$ cat config.mk
export PLATFORM = ihp-sg13g2
export DESIGN_NAME = fetch_stall_ctrl
export DESIGN_NICKNAME = d
export VERILOG_FILES = /design/src/rtl/fetch_stall_ctrl_pkg.sv /design/src/rtl/fetch_pc_reg.sv /design/src/rtl/fetch_stall_ctrl.sv
export SDC_FILE = /design/constraint.sdc
export NUM_CORES = 1
export LEC_CHECK = 0
export BUFFER_PORTS_ARGS = -buffer_cell sg13g2_buf_2
export CORE_MARGIN = 35
export CORE_UTILIZATION = 50
export CTS_BUF_LIST = sg13g2_buf_16
export CTS_CLUSTER_SIZE = 7
export DETAILED_ROUTE_END_ITERATION = 7
export PLACE_DENSITY = 0.87
export SYNTH_ARGS = -nofsm -noshare
export SYNTH_HDL_FRONTEND = slang
export SYNTH_SLANG_ARGS = --single-unit
$ cat constraint.sdc
create_clock -name clk -period 2 [get_ports clk]
set_clock_uncertainty 0.05 [all_clocks]
set_input_delay 0.1 -clock clk [delete_from_list [all_inputs] [get_ports clk]]
set_output_delay 0.1 -clock clk [all_outputs]
set_load 0.02 [all_outputs]
$ cat src/rtl/fetch_stall_ctrl_pkg.sv
// Shared definitions for the fetch stall controller: FSM state encoding,
// the HALT opcode and the default bubble encoding.
package fetch_stall_ctrl_pkg;

  typedef enum logic [1:0] {
    ST_RUN   = 2'd0,
    ST_FLUSH = 2'd1,
    ST_HALT  = 2'd2
  } fetch_state_t;

  localparam logic [4:0]  HALT_OPCODE = 5'b00000;
  localparam logic [15:0] DEFAULT_NOP = 16'h0800;

endpackage

$ cat src/rtl/fetch_pc_reg.sv
// Fetch program counter register. A redirect load takes precedence over the
// hold enable; otherwise the PC advances by 2 each cycle, wrapping modulo 2^16.
module fetch_pc_reg #(
  parameter logic [15:0] RESET_PC = 16'h0000
) (
  input  logic        clk,
  input  logic        rst_n,
  input  logic        hold,
  input  logic        load_redirect,
  input  logic [15:0] redirect_pc,
  output logic [15:0] pc
);

  // PC update: redirect target, hold, or sequential advance
  always_ff @(posedge clk or negedge rst_n) begin
    if (!rst_n)
      pc <= RESET_PC;
    else if (load_redirect)
      pc <= redirect_pc;
    else if (!hold)
      pc <= pc + 16'd2;
  end

endmodule

$ cat src/rtl/fetch_stall_ctrl.sv
// Fetch-stage stall controller: owns the PC and the IF/ID latch, applies
// redirects, hazard stalls/bubbles and HALT freezing with fixed priority.
// Optional stall-cycle counter enabled by defining FETCH_STALL_CNT_EN.
module fetch_stall_ctrl
  import fetch_stall_ctrl_pkg::*;
#(
  parameter logic [15:0] RESET_PC     = 16'h0000,
  parameter logic [15:0] NOP_INSTR    = DEFAULT_NOP,
  parameter int unsigned FLUSH_CYCLES = 1
) (
  input  logic        clk,
  input  logic        rst_n,
  input  logic [15:0] ImemInstr,
  input  logic        ImemValid,
  input  logic        HazNop,
  input  logic        HazPcStall,
  input  logic        Redirect,
  input  logic [15:0] RedirectPc,
  output logic [15:0] Pc,
  output logic [15:0] IfIdInstr,
  output logic [15:0] IfIdPcPlus2,
  output logic        IfIdValid,
  output logic        Halted,
  output logic [15:0] StallCount
);

  localparam logic [2:0] FLUSH_INIT = 3'(FLUSH_CYCLES - 1);

  fetch_state_t state, next_state;
  logic [2:0]   flush_cnt, next_cnt;
  logic         pc_hold;
  logic         pc_redirect;
  logic         ifid_load;
  logic         ifid_bubble;

  fetch_pc_reg #(
    .RESET_PC(RESET_PC)
  ) u_pc_reg (
    .clk          (clk),
    .rst_n        (rst_n),
    .hold         (pc_hold),
    .load_redirect(pc_redirect),
    .redirect_pc  (RedirectPc),
    .pc           (Pc)
  );

  // State and flush counter register
  always_ff @(posedge clk or negedge rst_n) begin
    if (!rst_n) begin
      state     <= ST_RUN;
      flush_cnt <= 3'd0;
    end else begin
      state     <= next_state;
      flush_cnt <= next_cnt;
    end
  end

  // Next-state and fetch control; a redirect wins in every state
  always_comb begin
    next_state  = state;
    next_cnt    = flush_cnt;
    pc_hold     = 1'b1;
    pc_redirect = 1'b0;
    ifid_load   = 1'b0;
    ifid_bubble = 1'b0;
    if (Redirect) begin
      pc_redirect = 1'b1;
      ifid_bubble = 1'b1;
      if (FLUSH_CYCLES > 1) begin
        next_state = ST_FLUSH;
        next_cnt   = FLUSH_INIT;
      end else begin
        next_state = ST_RUN;
        next_cnt   = 3'd0;
      end
    end else begin
      case (state)
        ST_RUN: begin
          if (HazPcStall) begin
            ifid_bubble = HazNop;
          end else if (HazNop) begin
            ifid_bubble = 1'b1;
            pc_hold     = 1'b0;
          end else if (!ImemValid) begin
            ifid_bubble = 1'b1;
          end else begin
            ifid_load = 1'b1;
            pc_hold   = 1'b0;
            if (ImemInstr[15:11] == HALT_OPCODE)
              next_state = ST_HALT;
          end
        end
        ST_FLUSH: begin
          ifid_bubble = 1'b1;
          next_cnt    = flush_cnt - 3'd1;
          if (flush_cnt <= 3'd1) begin
            next_cnt   = 3'd0;
            next_state = ST_RUN;
          end
        end
        ST_HALT: begin
          ifid_bubble = 1'b1;
        end
        default: begin
          next_state = ST_RUN;
          next_cnt   = 3'd0;
        end
      endcase
    end
  end

  // IF/ID latch: load a fetched instruction, inject a bubble, or hold
  always_ff @(posedge clk or negedge rst_n) begin
    if (!rst_n) begin
      IfIdInstr   <= NOP_INSTR;
      IfIdPcPlus2 <= 16'h0000;
      IfIdValid   <= 1'b0;
    end else if (ifid_load) begin
      IfIdInstr   <= ImemInstr;
      IfIdPcPlus2 <= Pc + 16'd2;
      IfIdValid   <= 1'b1;
    end else if (ifid_bubble) begin
      IfIdInstr   <= NOP_INSTR;
      IfIdValid   <= 1'b0;
    end
  end

  assign Halted = (state == ST_HALT);

`ifdef FETCH_STALL_CNT_EN
  logic [15:0] stall_cnt;
  logic        stall_event;

  assign stall_event = (state == ST_RUN) && HazPcStall && !Redirect;

  // Saturating count of RUN-state PC stall cycles
  always_ff @(posedge clk or negedge rst_n) begin
    if (!rst_n)
      stall_cnt <= 16'h0000;
    else if (stall_event && (stall_cnt != 16'hFFFF))
      stall_cnt <= stall_cnt + 16'd1;
  end

  assign StallCount = stall_cnt;
`else
  assign StallCount = 16'h0000;
`endif

endmodule

Word-level counts from Yosys, hierarchy flattened. Cells that the tools add are included.

Register bits after elaboration: 54. Input bits: 38. Output and inout bits: 66. Logic and storage cells: 56.

Add/subtract/negate cells: 2. Order comparisons: 1. Eq/ne operators: 10. Mux-type cells: 31. Reduce and logical (&&, ||, !) cells: 6.

Operators by type and width (number): $mux W16 (4); $add A16 B2 Y16 const B (1); $mux W1 (16); $ne A3 B3 Y1 const B (5); $mux W2 (6); $mux W3 (2); $pmux W2 S3 (1); $pmux W3 S2 (1); $reduce_and A6 Y1 (1); $logic_not A5 Y1 (1); $ne A2 B2 Y1 const B (2); $reduce_or A2 Y1 (2); $le A3 B1 Y1 const B (1); $sub A3 B1 Y3 const B (1); $eq A2 B1 Y1 const B (1); $eq A2 B2 Y1 const B (1); $logic_not A2 Y1 (1); $ne A2 B1 Y1 const B (1); $pmux W1 S2 (1); $reduce_bool A2 Y1 (1).

Longest topological paths before layout. Gate-level depths: netlist of run 1.

Depth after elaboration: 7. Gate-level depth with buffers: 7. Mapped depth without buffers: 4.

Cells and area by module. A second synthesis of run 1 with hierarchy kept.

Cells, all modules: 267. Area total of the unflattened synthesis: 4579.0 um^2.

Modules (own cells, without submodules): fetch_stall_ctrl (times used 1, cells an instance 177, area each 2958.7 um^2, seq. area each 1665.6 um^2); fetch_pc_reg (times used 1, cells an instance 90, area each 1620.3 um^2, seq. area each 783.8 um^2).

Least setup slack after synthesis of run 1. No wires, ideal clock.

Path kind: reg-to-reg. Start point: register u_pc_reg.pc[4]. End point: register u_pc_reg.pc[11]. Setup time: 0.119 ns. Arrival time: 0.984 ns. Setup slack: 0.847 ns. Cell stages (with the launch flop): 7. Path buffers: 2. Period minus slack after synthesis: 1.153 ns. Path through: dfrbpq_1 > nand4_1 > buf_1 > or2_1 > buf_2 > or4_1 > nand3_1.

Word-level cells in the longest chain between the ends: 3.

Ends and longest elaborated chain: start: declaration (RTL line fetch_pc_reg.sv:11) `output logic [15:0] pc`; start signal: assignment (RTL line fetch_pc_reg.sv:19) `pc <= redirect_pc;`; start signal: assignment (RTL line fetch_pc_reg.sv:21) `pc <= pc + 16'd2;`; $add A16 B2 Y16 (RTL line fetch_pc_reg.sv:21); $mux W16 (RTL line fetch_pc_reg.sv:20) `else if (!hold)`; $mux W16 (RTL line fetch_pc_reg.sv:18) `else if (load_redirect)`.

Every way passes these cells. The select of a mux whose other input is x is not followed. A chain may end at the register's enable or synchronous reset.

Final worst setup path of run 1.
Start point: register state[1]. End point: register IfIdPcPlus2[0].

Word-level cells in the longest chain between the ends: 3.

Ends and longest elaborated chain: start: declaration (RTL line fetch_stall_ctrl.sv:29) `fetch_state_t state, next_state;`; start signal: assignment (RTL line fetch_stall_ctrl.sv:53) `state <= next_state;`; $logic_not A2 Y1 (RTL line fetch_stall_ctrl.sv:77) `case (state)`; $mux W1 (RTL line fetch_stall_ctrl.sv:77); $mux W1 (RTL line fetch_stall_ctrl.sv:66) `if (Redirect) begin`; end signal: assignment (RTL line fetch_stall_ctrl.sv:120) `IfIdPcPlus2 <= Pc + 16'd2;`; end: declaration (RTL line fetch_stall_ctrl.sv:21) `output logic [15:0] IfIdPcPlus2,`.

Every way passes these cells.

==> qor.yml, run 1 <==
clock_tree:
  clk_latency_ns: 0.16
  cts_sinks: 50
  htreeDepth: 3
  post-cts-setup-buffers: 0
  cts-resized-gates: 0
  cts_root_buf: "buf_16"
  clock_path_buffers: 2
  cts_tree: "done"
  clk_pin_slew_ns: 0.02
  cts_hold_repair.buffers: 0
  cts_made_buffers: 9
final_layout:
  multi_input_area_um2: 1780
  nNetsFinal: 421
  fill_cells: 407
  register_area_um2: 2450
  post-route-util: 0.674
  n_antenna_cell: 0
  area_delta_synth_final_pct: 26.6
  drive_above_1_share: 0.253
timing:
  max_slew_margin: 0.884
  hold_viol: 0
  period_share: 0.637
  min_period_ns: 1.27
  fmax_mhz: 785
  drv_fanout: 0
  tns_ns: 0
  worst_pin_slew_ns: 0.292
  finalMaxSlewViolations: 0
  setup_viol: 0
  rsz0062_at_grt: "false"
worst_setup_path:
  critical_path.startpoint_type: "register"
  path_class: "reg -> reg"
  setup.worst_path.start: "state[1]$_DFFE_PN0P_"
  r2r-start: "state[1]$_DFFE_PN0P_"
  crit_end: "IfIdPcPlus2[0]$_DFFE_PN0P_"
  cp_max_fo: 8
  reg2reg_slack_ns: 0.73
  arrival_ns: 1.26
  cp-end-kind: "register"
  required_ns: 1.99
  rr_worst_depth: 5
  timing.rr.end: "IfIdPcPlus2[0]$_DFFE_PN0P_"
power:
  power_frac_clock: 0.334
  vdd_drop_max_v: 0.00344
  combinationalPowerShare: 0.127
  swShare: 0.204
  p_leak_uw: 0.220
  seqPwrFrac: 0.539
  power_per_cell_area_nw_per_um2: 492
  p_int_uw: 2300
  p_switching_uw: 588
synthesis:
  syn_avg_cell_area_um2: 16.8
  synth_area_um2: 4640
  ys_types: 27
  yosys_warnings: 1
  synthCells: 276
  synth-seq-area-share: 0.528
  ys_ff_latch: 50
  synth_top_flop_cell: "dfrbpq_1"
die:
  die_h_um: 166
  initial_core_util: 0.532
  rows: 24
  ios: 104
  die-area_um2: 27700
  dieWidth_um: 166
  taps: 0
  fp.coreArea_um2: 8710
drt:
  via_per_inst: 6.00
  drc: 0
  post_drt_wl_per_cell_um: 31.9
  ant_nets: 0
  wl_um: 12300
  vias: 2322
  drt-pass1-iter-count: 4
  first_iter_violations: 154
placement:
  gp_congestion: 0.522
  hpwlAfterDp_um: 10200
  io_buffers: 87
global_route:
  antenna_found_initial: 0
  grt_max_degree: 9
  gr-total-overflow: 0
  grtUsageTotal: 0.0589
  grt_pass1_wl_um: 18000
  grt_pass1_vias: 2363
job:
  drv_cap: 0
hold_path:
  hp-class: "in -> reg"
run_status:
  status: "completed"
==> worst max-delay path: stages (launching register included) <==
cell and delay (ns):
dfrbpq_1 0.21, or2_1 0.16, buf_1 0.15, or4_1 0.25, buf_1 0.17, mux2_1 0.17
==> flip-flops by register name (all words and copies together), names as in the netlist <==
signal,flops
u_pc_reg.pc,16
IfIdValid,1
IfIdInstr,16
IfIdPcPlus2,16
state,1
==> per-stage QoR <==
stage | cell area (um2) | cells | hold WS (ns) | setup slack, ns | power, uW
2_1_floorplan | 4750 | 291 | 0.131 | 0.847 | 1760
3_3_place_gp | 5430 | 372 | 0.207 | 0.768 | 1920
3_5_place_dp | 5430 | 372 | 0.211 | 0.754 | 1930
4_1_cts | 5870 | 387 | 0.0404 | 0.737 | 2900
5_1_grt | 5870 | 387 | 0.0415 | 0.593 | 2970
6_report | 5870 | 387 | 0.0544 | 0.725 | 2890
==> cell type report <==
type                    count  share of cell area
flip-flops and latches     50               0.417
multi-input cells         173               0.303
repair buffers            113               0.167
clock buffers               9              0.0696
tie cells                  16              0.0198
inverters                  20              0.0185
clock inverters             6             0.00556
==> synthesized netlist by cell type, types with 6 or more instances <==
master / count / area share
nand4_1: 6 / 0.014
a22oi_1: 19 / 0.044
buf_1: 22 / 0.034
inv_1: 20 / 0.023
nor2b_1: 6 / 0.012
or4_1: 6 / 0.019
dfrbpq_1: 50 / 0.53
xor2_1: 7 / 0.022
nor4_1: 7 / 0.016
nor3_1: 8 / 0.016
xnor2_1: 15 / 0.047
nand3_1: 13 / 0.025
nor2_1: 6 / 0.0094
o21ai_1: 28 / 0.055
nand2_1: 35 / 0.055
==> placed cells by master (no fill, tap or decap), types with 3 or more instances in the layout <==
master,instances
buf_16,9
xor2_1,7
mux2_1,3
or4_1,6
a21oi_1,3
a22oi_1,19
o21ai_1,28
nor3_1,8
or2_1,3
inv_1,26
dfrbpq_1,50
nor4_1,7
tielo,16
buf_1,26
buf_2,87
nand4_1,6
nor2b_1,6
nor2_1,6
nand2_1,35
xnor2_1,15
nand3_1,13
or3_1,3
==> worst min path at each step <==
stage / endpoint / startpoint / slack (ns) / cells after the start
2_1_floorplan: IfIdInstr[11]$_DFFE_PN1P_ / ImemInstr[11] / 0.13 / 1
3_3_place_gp: IfIdInstr[11]$_DFFE_PN1P_ / ImemInstr[11] / 0.21 / 2
3_5_place_dp: IfIdInstr[11]$_DFFE_PN1P_ / ImemInstr[11] / 0.21 / 2
4_1_cts: IfIdInstr[11]$_DFFE_PN1P_ / ImemInstr[11] / 0.04 / 2
5_1_grt: IfIdInstr[11]$_DFFE_PN1P_ / ImemInstr[11] / 0.04 / 2
6_report: IfIdInstr[11]$_DFFE_PN1P_ / ImemInstr[11] / 0.05 / 2
==> power by group through the flow <==
stage / combinational (uW) / clock, uW / sequential [uW]
after floorplan: 144 / 0 / 1620
after global placement: 360 / 0 / 1560
after detailed placement: 369 / 0 / 1570
after CTS: 372 / 972 / 1560
after global routing: 404 / 1000 / 1570
final: 367 / 964 / 1560
==> cell families (layout without fill, tap and decap cells) <==
kind of cell / count (synthesis) / in the layout / synth area share
and+or+nand+nor: 97 / 97 / 0.194
buffers and inverters: 52 / 148 / 0.0873
AOI/OAI and AO/OA: 51 / 51 / 0.108
DFF: 50 / 50 / 0.528
xor gates and xnor gates: 22 / 22 / 0.0689
muxes: 3 / 3 / 0.0117
other: 1 / 16 / 0.00157
==> layer usage <==
metal | routed length (um) | track usage | share of wire | up-vias
Metal1 | - | - | - | 1177
Metal2 | 6940 | 0.155 | 0.56 | 1073
Metal3 | 4790 | 0.0821 | 0.39 | 72
Metal4 | 589 | 0.00687 | 0.048 | 0
Metal5 | 0 | 0 | 0 | -
Note: power is estimated with default switching activity, not from simulation.
==> run 2: changes to the inputs <==
--- a/config.mk
+++ b/config.mk
@@ -5,13 +5,14 @@
 export SDC_FILE = /design/constraint.sdc
 export NUM_CORES = 1
 export LEC_CHECK = 0
+export ABC_AREA = 1
 export BUFFER_PORTS_ARGS = -buffer_cell sg13g2_buf_2
 export CORE_MARGIN = 35
-export CORE_UTILIZATION = 50
+export CORE_UTILIZATION = 44
 export CTS_BUF_LIST = sg13g2_buf_16
 export CTS_CLUSTER_SIZE = 7
 export DETAILED_ROUTE_END_ITERATION = 7
-export PLACE_DENSITY = 0.87
+export PLACE_DENSITY = 0.83
 export SYNTH_ARGS = -nofsm -noshare
 export SYNTH_HDL_FRONTEND = slang
 export SYNTH_SLANG_ARGS = --single-unit
==> constraint.sdc (replaced) <==
create_clock -name clk -period 1.1 [get_ports clk]
set_clock_uncertainty 0.05 [all_clocks]
set_input_delay 0.055 -clock clk [delete_from_list [all_inputs] [get_ports clk]]
set_output_delay 0.055 -clock clk [all_outputs]
set_load 0.02 [all_outputs]
==> run 2 against run 1 <==
  * The run now ends with setup timing unresolved
  * Sequential power up 80%
  * Synthesized area down 10%
  * Via count down 13%
  * Hold slack worse by 0.041 ns
  * Register-to-register slack worse by 1.0 ns
  * Maximum frequency down 9.1%
==> qor.yml, run 2 <==
run_status:
  status: "finished, violations left"
  violations: "setup timing"
drt:
  wl_um: 11200  # -9.3%
  ant_nets: 0  # unchanged
  drc: 0  # unchanged
  first_iter_violations: 102  # -34%
  wl_metal4_um: 69  # -88%
  via_per_inst: 5.13  # -15%
  drt-pass1-iter-count: 4  # unchanged
  vias: 2031  # -13%
  post_drt_wl_per_cell_um: 28.2  # -11%
  wl_metal2_um: 5790  # -17%
  wl_metal3_um: 5320  # +11%
timing:
  min_period_ns: 1.40  # +0.127 ns
  setup_ws_ns: -0.302  # -1.03 ns
  rsz0062_at_grt: "true"
  worst_pin_slew_ns: 0.203  # -0.0890 ns
  period_share: 1.27  # +0.637
  drv_fanout: 0  # unchanged
  hold_viol: 0  # unchanged
  fmax_mhz: 713  # -9.1%
  finalMaxSlewViolations: 0  # unchanged
  max_slew_margin: 0.919  # +0.0355
  setup_viol: 14  # +14
  tns_ns: -2.64  # -2.64 ns
synthesis:
  ys_ff_latch: 50  # unchanged
  synthCells: 253  # -8.3%
  post-synth-top-count-cell: "dfrbpq_1"
  synth_commonest_cells: "dfrbpq_1, nand2_1, o21ai_1"
  synth_area_um2: 4170  # -10%
  synth_top_flop_cell: "dfrbpq_1"
  syn_avg_cell_area_um2: 16.5  # -2.0%
  synth-seq-area-share: 0.588  # +0.0595
  synth_area_leader_cell: "dfrbpq_1"
  ys_top_cells_by_area: "dfrbpq_1, o21ai_1, nand2_1"
  ys_types: 22  # -19%
  yosysTopAreaCellShare: 0.588  # +0.0595
  yosys_warnings: 1  # unchanged
worst_setup_path:
  timing.rr.end: "u_pc_reg.pc[12]$_DFFE_PN0P_"
  cp_cell_sequence: "nand2_2 -> nor3_2 -> nand4_1 -> buf_2 -> nor3_2 -> nand3_1 -> buf_4 -> buf_1 -> buf_8 -> xnor2_1 -> o21ai_1"
  crit_slowest_cell: "dfrbpq_2"
  r2r-start: "u_pc_reg.pc[2]$_DFFE_PN0P_"
  cpMostUsedCell: "nor3_2"
  reg2reg_slack_ns: -0.30  # -1.03 ns
  slowest_delay_ns: 0.18  # -0.07 ns
  rr_worst_depth: 11  # +6
  cp_top_family: "simple AND/OR/NAND/NOR gates"
  arrival_ns: 1.39  # +0.13 ns
  setup.worst_path.start: "u_pc_reg.pc[2]$_DFFE_PN0P_"
  required_ns: 1.08  # -0.91 ns
  crit_buf_inv: 4  # +2
  critical_path.startpoint_type: "register"
  path_class: "reg -> reg"
  cp-end-kind: "register"
  cp_max_fo: 3  # -5
global_route:
  grt_pass1_vias: 2155  # -8.8%
  gr-total-overflow: 0  # unchanged
  grtUsageTotal: 0.0532  # -0.00564
  grt_pass1_wl_um: 16100  # -11%
  grt_max_degree: 9  # unchanged
  antenna_found_initial: 0  # unchanged
clock_tree:
  clk_pin_slew_ns: 0.02  # about the same
  htreeDepth: 3  # unchanged
  cts_sinks: 50  # unchanged
  cts_root_buf: "buf_16"
  clk_latency_ns: 0.16  # about the same
  cts_tree: "done"
  cts_made_buffers: 9  # unchanged
  clock_path_buffers: 2  # unchanged
placement:
  gp_congestion: 0.577  # +11%
  hpwlAfterDp_um: 9380  # -7.6%
  io_buffers: 87  # unchanged
power:
  power_per_cell_area_nw_per_um2: 908  # +85%
  p_leak_uw: 0.253  # +15%
  vdd_drop_max_v: 0.00901  # +160%
job:
  drv_cap: 0  # unchanged
hold_path:
  hold_start: "Redirect"
  holdPathStages: 2  # unchanged
  hold_path_end: "state[1]$_DFFE_PN0P_"
  hp-class: "in -> reg"
die:
  fp.coreArea_um2: 9160  # +5.2%
  ios: 104  # unchanged
  initial_core_util: 0.455  # -0.0776
  dieWidth_um: 167  # +0.61%
  taps: 0  # unchanged
  die_h_um: 167  # +0.61%
  rows: 25  # +4.2%
  die-area_um2: 28000  # +1.2%
final_layout:
  drive_above_1_share: 0.311  # +0.0574
  nNetsFinal: 429  # +1.9%
  post-route-util: 0.634  # -0.0403
  mostFrequentLayoutCells: "buf_2, dfrbpq_1, inv_1"
  final_common_cell: "buf_2"
  area_delta_synth_final_pct: 39.3
  fill_cells: 457  # +12%
  largestRegisters: "IfIdInstr x16, IfIdPcPlus2 x16, u_pc_reg.pc x16"
  n_antenna_cell: 0  # unchanged
run 2: changes by cell type in the layout (fill, tap and decap cells not counted), sizes merged, moves of 6 or more:
cell / delta
a21oi: +10
a22oi: -7
buf: +22
inv: +13
nand3: -6
nor2: +11
nor4: -9
or4: -6
xnor2: -6
xor2: -6
run 2: worst reg2reg max path: cells and delay by family (launching register included):
| kind | cells | stage delay, ns |
|---|---|---|
| and+or+nand+nor | 5 | 0.46 |
| xor gates and xnor gates | 1 | 0.11 |
| AOI/OAI and AO/OA | 1 | 0.10 |
| DFF | 1 | 0.18 |
| buffers and inverters | 4 | 0.38 |
run 2: logic make-up after synthesis:
kind of cell | synth area share
mux | 0.00871
flops | 0.588
simple gates | 0.147
xor+xnor | 0.0348
other cells | 0.00174
buf+inv | 0.0888
compound gates | 0.131
run 2: timing repair:
action                                  4_1_cts  5_1_grt
pin swaps                                     3        4
gates resized for setup                       2        6
setup buffers                                 2        3
hold buffers                                  3        0
endpoints found under the setup margin       14       16
endpoints found under the hold margin         3        0
run 2: power by group:
part / internal (uW) / switching [uW]
clock: 1210 / 539
sequential: 2730 / 81.8
combinational: 283 / 431
run 2: worst max-delay path by stage:
stage | to | cells past startpoint
2_1_floorplan | u_pc_reg.pc[15]$_DFFE_PN0P_ | 10
3_3_place_gp | IfIdPcPlus2[15]$_DFFE_PN0P_ | 10
3_5_place_dp | u_pc_reg.pc[15]$_DFFE_PN0P_ | 11
4_1_cts | u_pc_reg.pc[15]$_DFFE_PN0P_ | 12
5_1_grt | u_pc_reg.pc[12]$_DFFE_PN0P_ | 11
6_report | u_pc_reg.pc[12]$_DFFE_PN0P_ | 11
run 2: cell type report:
| cell class | count | area [um2] | share of cell area |
|---|---|---|---|
| Clock buffer | 9 | 408 | 0.0703 |
| Sequential cell | 50 | 2460 | 0.423 |
| Inverter | 32 | 178 | 0.0306 |
| Tie cell | 16 | 116 | 0.0200 |
| Timing Repair Buffer | 138 | 1260 | 0.217 |
| Multi-Input combinational cell | 144 | 1350 | 0.233 |
| Clock inverter | 7 | 38.1 | 0.00656 |
run 2: per-layer routing:
metal | vias to the layer above | share of wire | GRT usage
Metal2 | 896 | 0.52 | 0.122
Metal1 | 1113 | - | -
Metal3 | 22 | 0.48 | 0.0933
Metal4 | 0 | 0.0062 | 0
Metal5 | - | 0 | 0
run 2: stage by stage:
step	instances	hold WS (ns)	setup slack, ns	cell area [um2]	total power, uW
detailed placement	372	0.177	-0.296	5220	3550
CTS	393	0.000591	-0.250	5740	5310
global route	396	0.00878	-0.385	5810	5460
global placement	372	0.172	-0.232	5220	3530
finish	396	0.0134	-0.302	5810	5270
floorplan	268	0.102	-0.415	4290	3180
